**config.mk**
```make
export PLATFORM = ihp-sg13g2
export DESIGN_NAME = bus32_epc_arbiter
export DESIGN_NICKNAME = d
export VERILOG_FILES = /design/src/rtl/bus32_pkg.sv /design/src/rtl/bus32_rr_arbiter.sv /design/src/rtl/bus32_epc_arbiter.sv
export SDC_FILE = /design/constraint.sdc
export NUM_CORES = 1
export LEC_CHECK = 0
export BUFFER_PORTS_ARGS = -buffer_cell sg13g2_buf_2
export CAP_MARGIN = 20
export CORE_AREA = 22 22 239 156
export CTS_BUF_LIST = sg13g2_buf_8 sg13g2_buf_16
export DETAILED_ROUTE_END_ITERATION = 7
export DIE_AREA = 0 0 261 178
export GPL_ROUTABILITY_DRIVEN = 0
export PLACE_DENSITY = 0.76
export SYNTH_ARGS = -nofsm -noshare
export SYNTH_HDL_FRONTEND = slang
export SYNTH_HIERARCHICAL = 1
export SYNTH_SLANG_ARGS = --single-unit
```
**constraint.sdc**
```tcl
create_clock -name clock_in -period 2.2 [get_ports clock_in]
set_clock_uncertainty 0.1 [all_clocks]
set_input_delay 0.44 -clock clock_in [delete_from_list [all_inputs] [get_ports clock_in]]
set_output_delay 0.44 -clock clock_in [all_outputs]
set_load 0.05 [all_outputs]
```
**src/rtl/bus32_pkg.sv**
```systemverilog
// Shared types for the bus32 EPC arbiter: FSM states, requester index, timeout read-back value.
package bus32_pkg;

    typedef enum logic [1:0] {
        ST_IDLE,
        ST_SETUP,
        ST_STROBE,
        ST_DONE
    } state_t;

    typedef logic req_idx_t;

    localparam logic [31:0] BUS32_TIMEOUT_DATA = 32'hDEAD_BEEF;

endpackage

```
**src/rtl/bus32_rr_arbiter.sv**
```systemverilog
// Combinational two-way round-robin pick: on a tie the requester other than last_grant wins.
module bus32_rr_arbiter
    import bus32_pkg::*;
(
    input  logic [1:0] req,
    input  req_idx_t   last_grant,
    output req_idx_t   grant,
    output logic       valid
);

    always_comb begin
        valid = |req;
        grant = 1'b0;
        if (&req) begin
            grant = ~last_grant;
        end else if (req[1]) begin
            grant = 1'b1;
        end
    end

endmodule

```
**src/rtl/bus32_epc_arbiter.sv**
```systemverilog
// Two-requester round-robin sequencer driving complete bus32 EPC transactions.
// Optional strobe timeout is enabled by defining BUS32_ARB_TIMEOUT_EN.
module bus32_epc_arbiter
    import bus32_pkg::*;
#(
    parameter int datawidth      = 32,
    parameter int addrwidth      = 8,
    parameter int timeout_cycles = 255
) (
    input  logic                 clock_in,
    input  logic                 reset_in,
    input  logic                 req0_in,
    input  logic                 req1_in,
    input  logic                 wr0_in,
    input  logic                 wr1_in,
    input  logic [addrwidth-1:0] addr0_in,
    input  logic [addrwidth-1:0] addr1_in,
    input  logic [datawidth-1:0] wdata0_in,
    input  logic [datawidth-1:0] wdata1_in,
    input  logic [3:0]           be0_in,
    input  logic [3:0]           be1_in,
    output logic [datawidth-1:0] rdata0_out,
    output logic [datawidth-1:0] rdata1_out,
    output logic                 done0_out,
    output logic                 done1_out,
    output logic                 err0_out,
    output logic                 err1_out,
    output logic                 busy_out,
    output logic [31:0]          epc_addr_out,
    output logic [datawidth-1:0] epc_data_out,
    input  logic [datawidth-1:0] epc_data_in,
    output logic [3:0]           epc_be_out,
    output logic                 epc_cs_n_out,
    output logic                 epc_wr_n_out,
    output logic                 epc_rd_n_out,
    input  logic                 epc_rdy_in
);

`ifdef BUS32_ARB_TIMEOUT_EN
    localparam bit TMO_EN = 1'b1;
`else
    localparam bit TMO_EN = 1'b0;
`endif
    localparam int TMO_W = (timeout_cycles > 1) ? $clog2(timeout_cycles) : 1;

    state_t                 state_q, state_d;
    req_idx_t               last_grant_q, winner_q, arb_grant;
    logic                   arb_valid;
    logic                   wr_q;
    logic [TMO_W-1:0]       tmo_cnt_q;
    logic                   tmo_hit;
    logic                   sel_wr;
    logic [addrwidth-1:0]   sel_addr;
    logic [3:0]             sel_be;
    logic [datawidth-1:0]   sel_wdata;
    logic [datawidth-1:0]   done_rdata;
    logic                   done_err;

    bus32_rr_arbiter u_arb (
        .req        ({req1_in, req0_in}),
        .last_grant (last_grant_q),
        .grant      (arb_grant),
        .valid      (arb_valid)
    );

    always_comb begin
        sel_wr    = arb_grant ? wr1_in    : wr0_in;
        sel_addr  = arb_grant ? addr1_in  : addr0_in;
        sel_be    = arb_grant ? be1_in    : be0_in;
        sel_wdata = arb_grant ? wdata1_in : wdata0_in;
    end

    // Counter only advances when the timeout build is selected; otherwise tmo_hit is constant 0.
    assign tmo_hit = TMO_EN && (state_q == ST_STROBE) &&
                     (tmo_cnt_q == TMO_W'(timeout_cycles - 1));

    always_comb begin
        done_err   = TMO_EN && !epc_rdy_in;
        done_rdata = wr_q ? '0 : epc_data_in;
        if (done_err) begin
            done_rdata = datawidth'(BUS32_TIMEOUT_DATA);
        end
    end

    always_ff @(posedge clock_in) begin
        if (!reset_in) begin
            state_q <= ST_IDLE;
        end else begin
            state_q <= state_d;
        end
    end

    always_comb begin
        state_d = state_q;
        case (state_q)
            ST_IDLE:   if (arb_valid) state_d = ST_SETUP;
            ST_SETUP:  state_d = ST_STROBE;
            ST_STROBE: if (epc_rdy_in || tmo_hit) state_d = ST_DONE;
            ST_DONE:   state_d = ST_IDLE;
            default:   state_d = ST_IDLE;
        endcase
    end

    // Outputs are registered from the next state so the bus pins change on the same edge as the FSM.
    always_ff @(posedge clock_in) begin
        if (!reset_in) begin
            epc_cs_n_out <= 1'b1;
            epc_wr_n_out <= 1'b1;
            epc_rd_n_out <= 1'b1;
            epc_addr_out <= '0;
            epc_data_out <= '0;
            epc_be_out   <= '0;
            rdata0_out   <= '0;
            rdata1_out   <= '0;
            done0_out    <= 1'b0;
            done1_out    <= 1'b0;
            err0_out     <= 1'b0;
            err1_out     <= 1'b0;
            busy_out     <= 1'b0;
            last_grant_q <= 1'b1;
            winner_q     <= 1'b0;
            wr_q         <= 1'b0;
            tmo_cnt_q    <= '0;
        end else begin
            epc_cs_n_out <= !(state_d == ST_SETUP || state_d == ST_STROBE);
            epc_wr_n_out <= !(state_d == ST_STROBE && wr_q);
            epc_rd_n_out <= !(state_d == ST_STROBE && !wr_q);
            busy_out     <= (state_d != ST_IDLE);
            done0_out    <= 1'b0;
            done1_out    <= 1'b0;

            if (TMO_EN && state_q == ST_STROBE && state_d == ST_STROBE) begin
                tmo_cnt_q <= tmo_cnt_q + 1'b1;
            end else begin
                tmo_cnt_q <= '0;
            end

            if (state_q == ST_IDLE && arb_valid) begin
                winner_q     <= arb_grant;
                wr_q         <= sel_wr;
                epc_addr_out <= 32'(sel_addr);
                epc_be_out   <= sel_be;
                epc_data_out <= sel_wdata;
            end

            if (state_q == ST_STROBE && state_d == ST_DONE) begin
                last_grant_q <= winner_q;
                if (winner_q == 1'b0) begin
                    done0_out  <= 1'b1;
                    rdata0_out <= done_rdata;
                    err0_out   <= done_err;
                end else begin
                    done1_out  <= 1'b1;
                    rdata1_out <= done_rdata;
                    err1_out   <= done_err;
                end
            end
        end
    end

endmodule

```
==> impl_metrics.json <==
{
  "run_status": "finished, violations left",
  "violations": "fanout limit",
  "die_area_mm2": 0.0465,
  "drive_above_1_share_pct": 29.8,
  "wl_per_cell_um": 26.4,
  "maxSlewHeadroom_pct": 89.9,
  "min_period_ns": 1.45,
  "cts.sinks": 119,
  "tightest_slew_ns": 0.254,
  "num_vias": 4805,
  "hold_violations": 0,
  "synth_warnings": 4,
  "p_leak_nw": 923,
  "drt_iter0_drc": 146,
  "netlist_area_mm2": 0.0111,
  "final.setup.tns_ns": 0,
  "ys_dominant_reg_cell": "dfrbpq_1",
  "grt-ovfl-total": 0,
  "cts_made_buffers": 49,
  "hold_path_class": "reg -> reg",
  "crit_fanout": 7,
  "dpl.cell_count": 945,
  "post_synth.cell_area_avg_um2": 19.7,
  "reg2regPathDepth": 6,
  "p_sw_share_pct": 21.1,
  "post-cts-setup-buffers": 0,
  "irDropWorstVdd_mv": 6.08,
  "portBuffers": 240,
  "synth-seq-cells": 119,
  "hold_buffers": 0,
  "synth.area.top_cells": "dfrbpq_1 (52%), mux2_1 (18%), and2_1 (5.3%)",
  "h-tree-depth": 5,
  "seqPwrFrac_pct": 44.8,
  "utilization_pct": 54.0,
  "synth_area_leader_cell": "dfrbpq_1",
  "grt_use_total_pct": 7.43,
  "cts_resized": 0,
  "die_w_um": 261,
  "worstSetupPathType": "reg -> reg",
  "synthCells": 566,
  "synth_xor_area_share_pct": 0.130,
  "netlist.area_leader.share_pct": 52.3,
  "crit_start": "state_q[1]",
  "clockBufferDepth": 3,
  "ff2ff_setup_slack_ns": 0.75,
  "nWellTaps": 0,
  "nNetsFinal": 1123,
  "setup_viol": 0,
  "drv_slew": 0,
  "insertion_delay_ns": 0.36,
  "drtPass1Iterations": 4,
  "die_h_um": 178,
  "powerDensity_mw_per_mm2": 460,
  "worstSetupStartpointType": "flip-flop",
  "synthMuxAreaShare_pct": 17.7,
  "wl_metal4_um": 213,
  "yosys.area_share.simple_pct": 14.4,
  "grt_pass1_wl_mm": 38.9,
  "synth_compound_area_share_pct": 4.33,
  "synth_comb_area_leader": "multiplexers",
  "area_growth_pct": 38.7,
  "final_area_mm2": 0.0155,
  "slowest_stage": "or2_1",
  "io_pins": 267,
  "antenna_found_initial": 0,
  "p_int_mw": 5.61,
  "synth_common_cells": "dfrbpq_1 (119), mux2_1 (109), and2_1 (65)",
  "grt_pass1_vias": 5305,
  "initial_core_util_pct": 38.9,
  "cp_data_arrival_time_ns": 1.59,
  "drc": 0,
  "p_sw_mw": 1.50,
  "drtAntennaViolNets": 0,
  "critical_path.cell_chain": "buf_1 -> nand3b_1 -> or2_1 -> buf_1 -> buf_1 -> mux2_1",
  "cts_root_buf": "buf_8",
  "cp.required_ns": 2.34,
  "fin_crit_sh_pct": 66.1,
  "synth_most_common_cell": "dfrbpq_1",
  "wl_metal2_mm": 15.1,
  "vias_per_cell": 4.79,
  "dp_hpwl_mm": 22.0,
  "cap_violations": 0,
  "core_area_mm2": 0.0286,
  "cp-end-kind": "flip-flop",
  "drv_fanout": 1,
  "yosysSeqAreaShare_pct": 52.3,
  "cpMostUsedCell": "buf_1",
  "wl_metal3_mm": 11.2,
  "p_comb_share_pct": 12.8,
  "slowest_delay_ns": 0.24,
  "place_area_mm2": 0.0139,
  "fmax_mhz": 688,
  "yosysUniqueCellTypes": 26,
  "finalNonFillerCells": 1003,
  "setup.worst_path.end": "rdata1_out[10]",
  "clk_pin_slew_worst_paths_ns": 0.02,
  "routed_wl_mm": 26.5,
  "fp-row-count": 35,
  "clockPowerShare_pct": 42.4,
  "worstReg2RegEnd": "rdata1_out[10]",
  "antennaDiodeCount": 0,
  "grt_max_degree": 17,
  "r2r_start": "state_q[1]",
  "cts_tree": "done",
  "rsz0062_at_grt": "false",
  "p_total_mw": 7.10
}
[placed cells by master (no fill, tap or decap)]
master,n
nor2b_2,2
o21ai_1,49
nor2b_1,1
inv_1,58
and3_1,32
mux2_1,109
buf_2,247
nor2_1,4
and2_1,65
xor2_1,1
nand3_1,48
nand2_1,1
tiehi,119
buf_16,16
nand2b_1,3
buf_1,60
or2_1,2
and4_1,1
dfrbpq_1,119
nand2b_2,1
buf_8,33
a21oi_1,3
nand3b_1,2
tielo,26
a22oi_1,1
[metal layers]
| layer | part of all wire [%] | track usage (%) |
|---|---|---|
| Metal5 | 0 | 0 |
| Metal4 | 0.81 | 0 |
| Metal3 | 42 | 11.6 |
| Metal2 | 57 | 19.1 |
[flip-flops by register name, summed over array words and instances (netlist names), 2 cells and up]
name,cells
epc_data_out,32
epc_addr_out,8
rdata0_out,32
epc_be_out,4
rdata1_out,32
state_q,2
[power groups by stage]
stage	clock, mW	combinational [mW]	sequential, mW
2_1_floorplan	0	0.453	3.43
3_3_place_gp	0	0.906	3.20
3_5_place_dp	0	0.913	3.20
4_1_cts	3.06	0.915	3.18
5_1_grt	3.17	0.988	3.19
6_report	3.01	0.912	3.18
[worst max-delay path: cells and delay by family (launching register included)]
kind	cells	cell delay, ns
and+or+nand+nor	2	0.38
DFF	1	0.23
muxes	1	0.17
buffers and inverters	3	0.45
[how the worst min path moves through the flow]
stage                           from           end  slack [ns]  depth (start not counted)
final                           wr_q  epc_wr_n_out        0.18                          1
after global routing      epc_rdy_in     done1_out        0.18                          2
after CTS                 epc_rdy_in     done1_out        0.17                          2
after detailed placement        wr_q  epc_wr_n_out        0.17                          1
after global placement          wr_q  epc_wr_n_out        0.17                          1
after floorplan                 wr_q  epc_wr_n_out        0.15                          1
[through the flow]
step / setup WS [ns] / hold WS, ns
6_report: 0.746 / 0.177
2_1_floorplan: 0.899 / 0.148
3_5_place_dp: 0.491 / 0.175
3_3_place_gp: 0.575 / 0.174
4_1_cts: 0.724 / 0.167
5_1_grt: 0.616 / 0.176
[final cells by class]
type,count,area (µm²)
Tie cell,145,1050
Clock inverter,9,49.0
Inverter,49,267
Sequential cell,119,5830
Fill cell,1638,13200
Clock buffer,49,1500
Multi-Input combinational cell,325,4080
Timing Repair Buffer,307,2680
[kinds of logic after synthesis]
group	after synthesis
flops	119
simple gates	162
buf+inv	120
other cells	2
compound gates	53
mux	109
xor+xnor	1
(Power assumes the default switching activity.)
